`src/rtl/multicycle_ctrl_fsm.sv`:
```
// Main control FSM of the multicycle RISC-V core: sequences fetch/decode/execute/mem/writeback.
// Optional memory wait states are enabled by defining MULTICYCLE_MEMWAIT_EN.
module multicycle_ctrl_fsm (
  input  logic       clk,
  input  logic       rst_n,
  input  logic [6:0] op,
  input  logic       zero,
  input  logic       mem_ready,
  output logic       pc_write,
  output logic       adr_src,
  output logic       mem_write,
  output logic       mem_req,
  output logic       ir_write,
  output logic [1:0] result_src,
  output logic [1:0] alu_src_a,
  output logic [1:0] alu_src_b,
  output logic [1:0] alu_op,
  output logic [1:0] imm_src,
  output logic       reg_write,
  output logic       instr_done,
  output logic       illegal
);

  typedef enum logic [3:0] {
    IDLE     = 4'd0,
    FETCH    = 4'd1,
    DECODE   = 4'd2,
    MEMADR   = 4'd3,
    MEMREAD  = 4'd4,
    MEMWB    = 4'd5,
    MEMWRITE = 4'd6,
    EXECR    = 4'd7,
    ALUWB    = 4'd8,
    EXECI    = 4'd9,
    JAL      = 4'd10,
    BEQ      = 4'd11,
    TRAP     = 4'd15
  } state_t;

  localparam logic [6:0] OP_LW   = 7'b0000011;
  localparam logic [6:0] OP_SW   = 7'b0100011;
  localparam logic [6:0] OP_R    = 7'b0110011;
  localparam logic [6:0] OP_ADDI = 7'b0010011;
  localparam logic [6:0] OP_JAL  = 7'b1101111;
  localparam logic [6:0] OP_BEQ  = 7'b1100011;

  state_t state_reg, state_next;
  logic   started;
  logic   pc_update;
  logic   branch;
  logic   ready;

`ifdef MULTICYCLE_MEMWAIT_EN
  assign ready = mem_ready;
`else
  logic unused_mem_ready;
  assign unused_mem_ready = mem_ready;
  assign ready = 1'b1;
`endif

  // 'started' keeps IDLE for one full cycle after reset release, so FETCH lands on the 2nd edge.
  always_ff @(posedge clk or negedge rst_n) begin
    if (!rst_n) begin
      state_reg <= IDLE;
      started   <= 1'b0;
    end else begin
      state_reg <= state_next;
      started   <= 1'b1;
    end
  end

  always_comb begin
    state_next = state_reg;
    pc_update  = 1'b0;
    branch     = 1'b0;
    adr_src    = 1'b0;
    mem_write  = 1'b0;
    mem_req    = 1'b0;
    ir_write   = 1'b0;
    result_src = 2'b00;
    alu_src_a  = 2'b00;
    alu_src_b  = 2'b00;
    alu_op     = 2'b00;
    reg_write  = 1'b0;
    instr_done = 1'b0;
    illegal    = 1'b0;
    case (state_reg)
      IDLE: if (started) state_next = FETCH;
      FETCH: begin
        mem_req    = 1'b1;
        ir_write   = ready;
        pc_update  = ready;
        alu_src_b  = 2'b10;
        result_src = 2'b10;
        if (ready) state_next = DECODE;
      end
      DECODE: begin
        alu_src_a = 2'b01;
        alu_src_b = 2'b01;
        case (op)
          OP_LW, OP_SW: state_next = MEMADR;
          OP_R:         state_next = EXECR;
          OP_ADDI:      state_next = EXECI;
          OP_JAL:       state_next = JAL;
          OP_BEQ:       state_next = BEQ;
          default:      state_next = TRAP;
        endcase
      end
      MEMADR: begin
        alu_src_a  = 2'b10;
        alu_src_b  = 2'b01;
        state_next = (op == OP_LW) ? MEMREAD : MEMWRITE;
      end
      MEMREAD: begin
        adr_src = 1'b1;
        mem_req = 1'b1;
        if (ready) state_next = MEMWB;
      end
      MEMWB: begin
        result_src = 2'b01;
        reg_write  = 1'b1;
        instr_done = 1'b1;
        state_next = FETCH;
      end
      MEMWRITE: begin
        adr_src    = 1'b1;
        mem_req    = 1'b1;
        mem_write  = 1'b1;
        instr_done = ready;
        if (ready) state_next = FETCH;
      end
      EXECR: begin
        alu_src_a  = 2'b10;
        alu_op     = 2'b10;
        state_next = ALUWB;
      end
      EXECI: begin
        alu_src_a  = 2'b10;
        alu_src_b  = 2'b01;
        alu_op     = 2'b10;
        state_next = ALUWB;
      end
      ALUWB: begin
        reg_write  = 1'b1;
        instr_done = 1'b1;
        state_next = FETCH;
      end
      JAL: begin
        alu_src_a  = 2'b01;
        alu_src_b  = 2'b10;
        pc_update  = 1'b1;
        state_next = ALUWB;
      end
      BEQ: begin
        alu_src_a  = 2'b10;
        alu_op     = 2'b01;
        branch     = 1'b1;
        instr_done = 1'b1;
        state_next = FETCH;
      end
      TRAP: begin
        illegal    = 1'b1;
        state_next = TRAP;
      end
      default: state_next = IDLE;
    endcase
  end

  assign pc_write = pc_update | (branch & zero);

  // Immediate format follows the opcode in every state, but is held at 0 while in reset.
  always_comb begin
    imm_src = 2'b00;
    if (rst_n) begin
      case (op)
        OP_SW:   imm_src = 2'b01;
        OP_BEQ:  imm_src = 2'b10;
        OP_JAL:  imm_src = 2'b11;
        default: imm_src = 2'b00;
      endcase
    end
  end

endmodule
```
`config.mk`:
```
export PLATFORM = ihp-sg13g2
export DESIGN_NAME = multicycle_ctrl_fsm
export DESIGN_NICKNAME = d
export VERILOG_FILES = /design/src/rtl/multicycle_ctrl_fsm.sv
export SDC_FILE = /design/constraint.sdc
export NUM_CORES = 1
export LEC_CHECK = 0
export BUFFER_PORTS_ARGS = -buffer_cell sg13g2_buf_2
export CAP_MARGIN = 20
export CORE_AREA = 22 22 85 88
export CTS_BUF_LIST = sg13g2_buf_4 sg13g2_buf_8
export CTS_CLUSTER_DIAMETER = 50
export DETAILED_ROUTE_END_ITERATION = 16
export DIE_AREA = 0 0 107 110
export PLACE_DENSITY = 0.49
export SYNTH_ARGS = -nofsm -noshare
export SYNTH_HDL_FRONTEND = slang
export SYNTH_SLANG_ARGS = --single-unit
```
`constraint.sdc`:
```
create_clock -name clk -period 0.88 [get_ports clk]
set_input_delay 0.176 -clock clk [delete_from_list [all_inputs] [get_ports clk]]
set_output_delay 0.176 -clock clk [all_outputs]
set_load 0.01 [all_outputs]
```
==> results of run 1 <==
cells by family (layout without fill, tap and decap cells):
kind of cell	count (synthesis)	after routing	synth area share
other	1	1	0.00637
XOR/XNOR	1	1	0.0127
AO/OA/AOI/OAI	20	20	0.166
buffers and inverters	10	65	0.158
multiplexers	1	1	0.0159
flip-flops	5	5	0.215
AND/OR/NAND/NOR	55	55	0.427
worst max-delay path, cell delays in order (launching register included):
cell and delay [ns]:
dfrbpq_2 0.21, nand2b_2 0.14, or2_1 0.13, a21oi_1 0.07
buf_2 0.09
cells in the final DEF, fill, tap and decap left out:
master,n
xnor2_1,1
and3_1,2
nor3_2,2
nor2_2,5
buf_1,22
nor2b_2,1
nand2_2,2
nand3_1,1
nor3_1,1
nor2b_1,4
o21ai_1,6
mux2_1,1
nand2b_2,2
dfrbpq_2,4
nand2_1,8
a22oi_1,1
a21oi_2,4
nand2b_1,5
inv_1,3
a221oi_1,1
a21oi_1,8
tiehi,1
buf_2,32
nor4_1,1
and2_2,1
buf_8,5
nand3b_1,2
dfrbpq_1,1
and2_1,5
or2_1,2
and4_1,1
nor2_1,9
buf_4,3
nand4_1,1
worst min-delay path by stage:
| stage | from | to | slack, ns | depth (start not counted) |
|---|---|---|---|---|
| after global routing | rst_n | state_reg[1] | 0.25 | 1 |
| after detailed placement | rst_n | state_reg[1] | 0.41 | 1 |
| after global placement | rst_n | state_reg[1] | 0.41 | 1 |
| after CTS | rst_n | state_reg[1] | 0.25 | 1 |
| final | rst_n | state_reg[1] | 0.25 | 1 |
| after floorplan | rst_n | started | 0.27 | 0 |
power groups by stage:
stage	Combinational, mW	Clock (mW)	Sequential, mW
finish	1.60	0.189	0.562
global route	1.76	0.206	0.579
detailed placement	1.27	0	0.531
global placement	1.26	0	0.535
floorplan	0.990	0	0.476
CTS	1.48	0.192	0.552
timing repair:
item,CTS,global route
gates resized for setup,15,16
pin swaps,8,13
setup endpoints to repair,16,21
endpoints found under the hold margin,0,0
setup buffers,9,2
metal layers:
metal,track usage,share of wire,vias up
Metal4,0,0.011,0
Metal1,-,-,423
Metal3,0.0439,0.32,13
Metal5,0,0,-
Metal2,0.111,0.67,307
area by class of cell:
| class | count | area (sq um) |
|---|---|---|
| clock buffers | 3 | 43.5 |
| tie cells | 1 | 7.26 |
| multi-input cells | 77 | 778 |
| clock inverters | 1 | 5.44 |
| repair buffers | 59 | 568 |
| flip-flops and latches | 5 | 252 |
| fillers | 291 | 2380 |
| inverters | 2 | 10.9 |
stage by stage:
step / cell area (sq um) / setup WS, ns / utilization / setup TNS, ns / power [mW]
after floorplan: 1140 / 0.0570 / - / 0 / 1.47
after global placement: 1390 / -0.00350 / 0.343 / -0.00350 / 1.80
after detailed placement: 1390 / -0.0213 / 0.343 / -0.0232 / 1.80
after CTS: 1570 / -0.109 / 0.388 / -1.07 / 2.22
after global routing: 1670 / -0.167 / 0.412 / -1.99 / 2.54
final: 1670 / -0.105 / 0.412 / -0.934 / 2.35
==> impl_metrics.prom, run 1 <==
# TYPE chip_impl_metric gauge
chip_impl_info{name="status",value="finished with violations"} 1
chip_impl_info{name="violations",value="setup timing"} 1
chip_impl_metric{name="syn_inst",unit=""} 93
chip_impl_metric{name="routedWlPerCell",unit="microns"} 20.2
chip_impl_metric{name="number_of_distinct_library_cells_after_synthesis",unit=""} 28
chip_impl_metric{name="power_report.internal_total",unit="mW"} 1.45
chip_impl_metric{name="synth_area_per_cell",unit="sq um"} 12.3
chip_impl_metric{name="drive_above_1_share",unit=""} 0.412
chip_impl_metric{name="area_growth",unit="%"} 46.2
chip_impl_metric{name="max_slew_violation_total_from_the_final_report",unit=""} 0
chip_impl_metric{name="maximum_resistive_drop_on_vdd",unit="mV"} 8.29
chip_impl_metric{name="clk_latency",unit="ns"} 0.16
chip_impl_metric{name="ys_seq_elements",unit=""} 5
chip_impl_info{name="setup.worst_path.end",value="pc_write"} 1
chip_impl_metric{name="timing.hold.ws",unit="ns"} 0.246
chip_impl_metric{name="drt_pre_antenna_iters",unit=""} 4
chip_impl_metric{name="p_sw",unit="mW"} 0.905
chip_impl_metric{name="number_of_antenna_cells_inserted",unit=""} 0
chip_impl_metric{name="route.detailed.drc",unit=""} 0
chip_impl_metric{name="power.leakage",unit="nW"} 154
chip_impl_info{name="worst_setup_path_start_kind",value="flip-flop"} 1
chip_impl_metric{name="metal2Wirelength",unit="mm"} 1.99
chip_impl_metric{name="metal4RoutedLength",unit="microns"} 34
chip_impl_metric{name="yosysSeqAreaShare",unit=""} 0.215
chip_impl_metric{name="antenna_found_initial",unit=""} 0
chip_impl_metric{name="post_cts_hold_buffer_count",unit=""} 0
chip_impl_metric{name="min_period_over_period",unit=""} 1.12
chip_impl_metric{name="cts_num_sinks",unit=""} 5
chip_impl_metric{name="fanout_violations",unit=""} 0
chip_impl_metric{name="first_iter_violations",unit=""} 43
chip_impl_metric{name="setup_viol_count_final",unit=""} 15
chip_impl_metric{name="reg2reg_setup_slack",unit="ns"} -0.03
chip_impl_info{name="timing.critical_path.from",value="state_reg[1]"} 1
chip_impl_info{name="type_of_the_worst_setup_path",value="reg -> out"} 1
chip_impl_metric{name="floorplan.tapcells",unit=""} 0
chip_impl_metric{name="finalNetCount",unit=""} 160
chip_impl_metric{name="die_y",unit="microns"} 110
chip_impl_metric{name="postRouteWirelength",unit="mm"} 2.98
chip_impl_metric{name="cts_buffer_depth",unit=""} 2
chip_impl_metric{name="core.rowCount",unit=""} 17
chip_impl_metric{name="place.detailed.hpwl",unit="mm"} 2.43
chip_impl_info{name="worst_hold_path_type",value="in -> async"} 1
chip_impl_metric{name="max_slew_margin",unit=""} 0.940
chip_impl_metric{name="vias_in_the_first_global_route",unit=""} 764
chip_impl_metric{name="synth.cell_area",unit="sq um"} 1140
chip_impl_metric{name="timing.final.crit_period",unit="ns"} 0.985
chip_impl_metric{name="layout_setup_ws",unit="ns"} -0.105
chip_impl_metric{name="power_density",unit="nW/um^2"} 1410
chip_impl_info{name="ys_top_cells_by_area",value="dfrbpq_1 21%, a21oi_1 9.6%, nor2_1 8.9%"} 1
chip_impl_metric{name="avgViaCountPerCell",unit=""} 5.02
chip_impl_info{name="grt_setup_unrepaired",value="yes"} 1
chip_impl_metric{name="cp_max_fo",unit=""} 6
chip_impl_metric{name="total_via_count_in_the_routed_design",unit=""} 743
chip_impl_metric{name="metal3_wl",unit="microns"} 957
chip_impl_metric{name="globalRouteTotalUtil",unit=""} 0.0368
chip_impl_metric{name="final-instance-count-excl-fill",unit=""} 148
chip_impl_metric{name="p_seq_frac",unit=""} 0.239
chip_impl_metric{name="clock_tree.htree_level_count",unit=""} 1
chip_impl_metric{name="chipWidth",unit="microns"} 107
chip_impl_metric{name="number_of_max_capacitance_violations_reported",unit=""} 0
chip_impl_metric{name="cp_data_arrival_time",unit="ns"} 0.81
chip_impl_metric{name="grt_pass1_wl",unit="mm"} 4.74
chip_impl_metric{name="postSynthNetCount",unit=""} 104
chip_impl_metric{name="design.core.area",unit="sq um"} 4040
chip_impl_metric{name="post_cts_clock_slew_at_the_launch_and_capture_registers_of_the_worst_setup_and_hold_paths",unit="ns"} 0.03
chip_impl_metric{name="numPortBuffers",unit=""} 27
chip_impl_metric{name="power_frac_clock",unit=""} 0.080
chip_impl_metric{name="finalHoldViolCount",unit=""} 0
chip_impl_metric{name="cts_buffers",unit=""} 3
chip_impl_metric{name="initial_utilization",unit=""} 0.282
chip_impl_info{name="yosys-top-cells-count",value="14 x nor2_1, 12 x a21oi_1, 10 x nand2_1, 7 x nand2b_1"} 1
chip_impl_info{name="clock_tree_from_tritoncts",value="built"} 1
chip_impl_info{name="synthFlopType",value="dfrbpq_1"} 1
chip_impl_metric{name="worst_clock_skew",unit="ns"} 0.000194
chip_impl_metric{name="switching_share",unit=""} 0.385
chip_impl_info{name="worst_r2r_startpoint",value="state_reg[3]"} 1
chip_impl_metric{name="floorplan.io_pins",unit=""} 29
chip_impl_metric{name="grt_max_degree",unit=""} 9
chip_impl_info{name="yosys.cell_count.top_type",value="nor2_1"} 1
chip_impl_metric{name="largest_reg_flops",unit=""} 4
chip_impl_info{name="critical_path.endpoint_type",value="primary output"} 1
chip_impl_metric{name="floorplan_die_area",unit="sq um"} 11800
chip_impl_metric{name="place_inst",unit=""} 134
chip_impl_metric{name="r2r.worst_path.cells",unit=""} 5
chip_impl_metric{name="synth-warning-count",unit=""} 1
chip_impl_metric{name="tightestPinTransition",unit="ns"} 0.150
chip_impl_info{name="cts.root.buffer_cell",value="buf_4"} 1
chip_impl_metric{name="worst-endpoint-required",unit="ns"} 0.70
chip_impl_metric{name="yosysTopAreaCellShare",unit=""} 0.215
chip_impl_metric{name="power.combinational.fraction",unit=""} 0.681
chip_impl_metric{name="max_freq",unit="MHz"} 1020
chip_impl_info{name="reg2reg_to",value="state_reg[2]"} 1
chip_impl_info{name="post-synth-top-area-cell",value="dfrbpq_1"} 1
chip_impl_metric{name="rd_place_congestion",unit=""} 0.482
chip_impl_metric{name="grt_remaining_overflow",unit=""} 0
chip_impl_metric{name="postRouteAntennaNets",unit=""} 0
Power figures use the tool's default switching activity.
==> run 2: changes to the inputs <==
- clock period: 0.88 -> 1.3 ns (I/O delays scaled with it)
==> run 2 against run 1 <==
Against the previous run:
- the flow now finishes without violations
- sequential cell count stayed put
- clock skew up 0.0034 ns
- non-clock buffer count decreased by 23
- register-to-register slack improved by 0.35 ns
- via count decreased by 12%
- global-route usage down 0.44 points
- die area stayed put
- first-iteration DRC count grew 12%
- power decreased by 47%
- sequential share of layout area is 3.2 points higher
- highest routed layer unchanged
==> impl_metrics.prom, run 2 (synthesized netlist as in run 1, its figures left out) <==
# TYPE chip_impl_metric gauge
chip_impl_info{name="cts.root.buffer_cell",value="buf_4"} 1
chip_impl_metric{name="fanout_violations",unit=""} 0
chip_impl_metric{name="cp_data_arrival_time",unit="ns"} 0.91
chip_impl_info{name="clock_tree_from_tritoncts",value="built"} 1
chip_impl_metric{name="floorplan.tapcells",unit=""} 0
chip_impl_metric{name="vias_in_the_first_global_route",unit=""} 651
chip_impl_metric{name="route.detailed.drc",unit=""} 0
chip_impl_info{name="grt.busiest_layer",value="Metal2"} 1
chip_impl_metric{name="numPortBuffers",unit=""} 27
chip_impl_metric{name="antenna_found_initial",unit=""} 0
chip_impl_metric{name="cts_num_sinks",unit=""} 5
chip_impl_metric{name="drive_above_1_share",unit=""} 0.264
chip_impl_metric{name="finalHoldViolCount",unit=""} 0
chip_impl_metric{name="max_freq",unit="MHz"} 853
chip_impl_metric{name="metal3_usage",unit=""} 0.0401
chip_impl_metric{name="chipWidth",unit="microns"} 107
chip_impl_metric{name="grtUsagemetal4",unit=""} 0
chip_impl_metric{name="r2r.worst_path.cells",unit=""} 5
chip_impl_info{name="layout.cells.most_common",value="buf_2"} 1
chip_impl_metric{name="grt_remaining_overflow",unit=""} 0
chip_impl_info{name="cpMaxStageDelayCell",value="dfrbpq_1"} 1
chip_impl_info{name="reg2reg_to",value="state_reg[0]"} 1
chip_impl_metric{name="floorplan_die_area",unit="sq um"} 11800
chip_impl_metric{name="cp_max_fo",unit=""} 8
chip_impl_metric{name="post_cts_clock_slew_at_the_launch_and_capture_registers_of_the_worst_setup_and_hold_paths",unit="ns"} 0.03
chip_impl_info{name="worst_r2r_startpoint",value="state_reg[2]"} 1
chip_impl_metric{name="total_neg_setup_slack",unit="ns"} 0
chip_impl_metric{name="cts_buffer_depth",unit=""} 2
chip_impl_metric{name="finalNetCount",unit=""} 137
chip_impl_metric{name="place.detailed.hpwl",unit="mm"} 2.23
chip_impl_metric{name="power.leakage",unit="nW"} 171
chip_impl_metric{name="cts_buffers",unit=""} 3
chip_impl_metric{name="routedWlPerCell",unit="microns"} 20.9
chip_impl_metric{name="clk_latency",unit="ns"} 0.16
chip_impl_info{name="setup.worst_path.end",value="instr_done"} 1
chip_impl_metric{name="postRouteAntennaNets",unit=""} 0
chip_impl_metric{name="worst-endpoint-required",unit="ns"} 1.04
chip_impl_metric{name="clock_tree.htree_level_count",unit=""} 1
chip_impl_metric{name="placed_cell_area",unit="sq um"} 1280
chip_impl_info{name="grt_setup_unrepaired",value="no"} 1
chip_impl_metric{name="number_of_antenna_cells_inserted",unit=""} 0
chip_impl_metric{name="grt_max_degree",unit=""} 9
chip_impl_metric{name="timing.final.crit_period",unit="ns"} 1.17
chip_impl_metric{name="min_period_over_period",unit=""} 0.901
chip_impl_info{name="timing.critical_path.cells",value="buf_1, inv_1, nand2_1, o21ai_1, buf_2"} 1
chip_impl_metric{name="reg2reg_setup_slack",unit="ns"} 0.32
chip_impl_metric{name="maximum_resistive_drop_on_vdd",unit="mV"} 4.69
chip_impl_metric{name="groute.layer.metal2.usage",unit=""} 0.0960
chip_impl_metric{name="globalRouteTotalUtil",unit=""} 0.0324
chip_impl_info{name="timing.critical_path.from",value="state_reg[2]"} 1
chip_impl_metric{name="power_density",unit="nW/um^2"} 929
chip_impl_metric{name="avgViaCountPerCell",unit=""} 5.23
chip_impl_info{name="mostFrequentLayoutCells",value="29 x buf_2, 14 x nor2_1, 12 x a21oi_1, 10 x nand2_1"} 1
chip_impl_metric{name="total_via_count_in_the_routed_design",unit=""} 654
chip_impl_metric{name="initial_utilization",unit=""} 0.282
chip_impl_metric{name="crit_path_max_incr_delay",unit="ns"} 0.23
chip_impl_info{name="worst_hold_path_type",value="in -> async"} 1
chip_impl_metric{name="first_iter_violations",unit=""} 48
chip_impl_metric{name="largest_reg_flops",unit=""} 4
chip_impl_metric{name="core.rowCount",unit=""} 17
chip_impl_metric{name="number_of_max_capacitance_violations_reported",unit=""} 0
chip_impl_metric{name="design.core.area",unit="sq um"} 4040
chip_impl_metric{name="tightestPinTransition",unit="ns"} 0.143
chip_impl_metric{name="die_y",unit="microns"} 110
chip_impl_metric{name="grt_pass1_wl",unit="mm"} 4.14
chip_impl_metric{name="worst_clock_skew",unit="ns"} 0.00359
chip_impl_metric{name="max_slew_violation_total_from_the_final_report",unit=""} 0
chip_impl_info{name="status",value="finished clean"} 1
chip_impl_metric{name="postRouteWirelength",unit="mm"} 2.62
chip_impl_metric{name="area_growth",unit="%"} 17.0
chip_impl_metric{name="rd_place_congestion",unit=""} 0.482
chip_impl_info{name="critical_path.endpoint_type",value="primary output"} 1
chip_impl_metric{name="floorplan.io_pins",unit=""} 29
chip_impl_metric{name="stdcell_area",unit="sq um"} 1330
chip_impl_metric{name="drt_pre_antenna_iters",unit=""} 4
chip_impl_metric{name="max_slew_margin",unit=""} 0.943
chip_impl_info{name="type_of_the_worst_setup_path",value="reg -> out"} 1
chip_impl_info{name="worst_setup_path_start_kind",value="flip-flop"} 1
chip_impl_metric{name="setup_viol_count_final",unit=""} 0
run 2: cell types whose count changed in the layout (fill, tap and decap cells not counted), moves of 2 or more:
cell and change:
nand2_1 +2, dfrbpq_2 -4, nand2b_1 +2, buf_8 -5, nor2_1 +5, a21oi_2 -4, buf_2 -3, nand2b_2 -2
a21oi_1 +4, dfrbpq_1 +4, buf_1 -15, nor2_2 -5, nand2_2 -2
run 2: critical path, delay by kind of cell (launching register included):
kind / cells / cell delay, ns
buffers and inverters: 3 / 0.33
AOI/OAI and AO/OA: 1 / 0.11
DFF: 1 / 0.23
and+or+nand+nor: 1 / 0.08
run 2: cell type report:
class	instances	area [sq um]
Clock buffer	3	43.5
Clock inverter	1	5.44
Fill cell	296	2710
Inverter	2	10.9
Multi-Input combinational cell	77	708
Sequential cell	5	245
Tie cell	1	7.26
Timing Repair Buffer	36	314
run 2: layer usage:
metal   wire [microns]  part of all wire
Metal2            1800              0.69
Metal3             814              0.31
Metal4               7            0.0027
Metal5               0                 0
run 2: power by group:
| group | switching [mW] | internal (mW) |
|---|---|---|
| logic | 0.402 | 0.350 |
| clock network | 0.0427 | 0.0863 |
| registers | 0.0610 | 0.297 |
run 2: timing repair:
item | CTS | global route
setup buffers | 0 | 0
hold buffers | 0 | 0
resized for setup | 0 | 2
setup endpoints to repair | 0 | 2
run 2: how the worst min path moves through the flow:
stage,from,to,cells after the start
after floorplan,state_reg[0],state_reg[3],2
after global placement,state_reg[0],state_reg[0],2
after detailed placement,state_reg[0],state_reg[0],2
after CTS,rst_n,state_reg[1],1
after global routing,rst_n,state_reg[3],1
final,rst_n,state_reg[1],1
run 2: through the flow:
stage / hold slack (ns) / cells / utilization / setup WS, ns / total power [mW]
final: 0.334 / 125 / 0.330 / 0.128 / 1.24
after global routing: 0.339 / 125 / 0.330 / 0.0397 / 1.35
after CTS: 0.333 / 125 / 0.329 / 0.105 / 1.25
after detailed placement: 0.388 / 121 / 0.317 / 0.218 / 1.12
after global placement: 0.380 / 121 / 0.317 / 0.252 / 1.13
after floorplan: 0.330 / 93 / - / 0.393 / 0.992
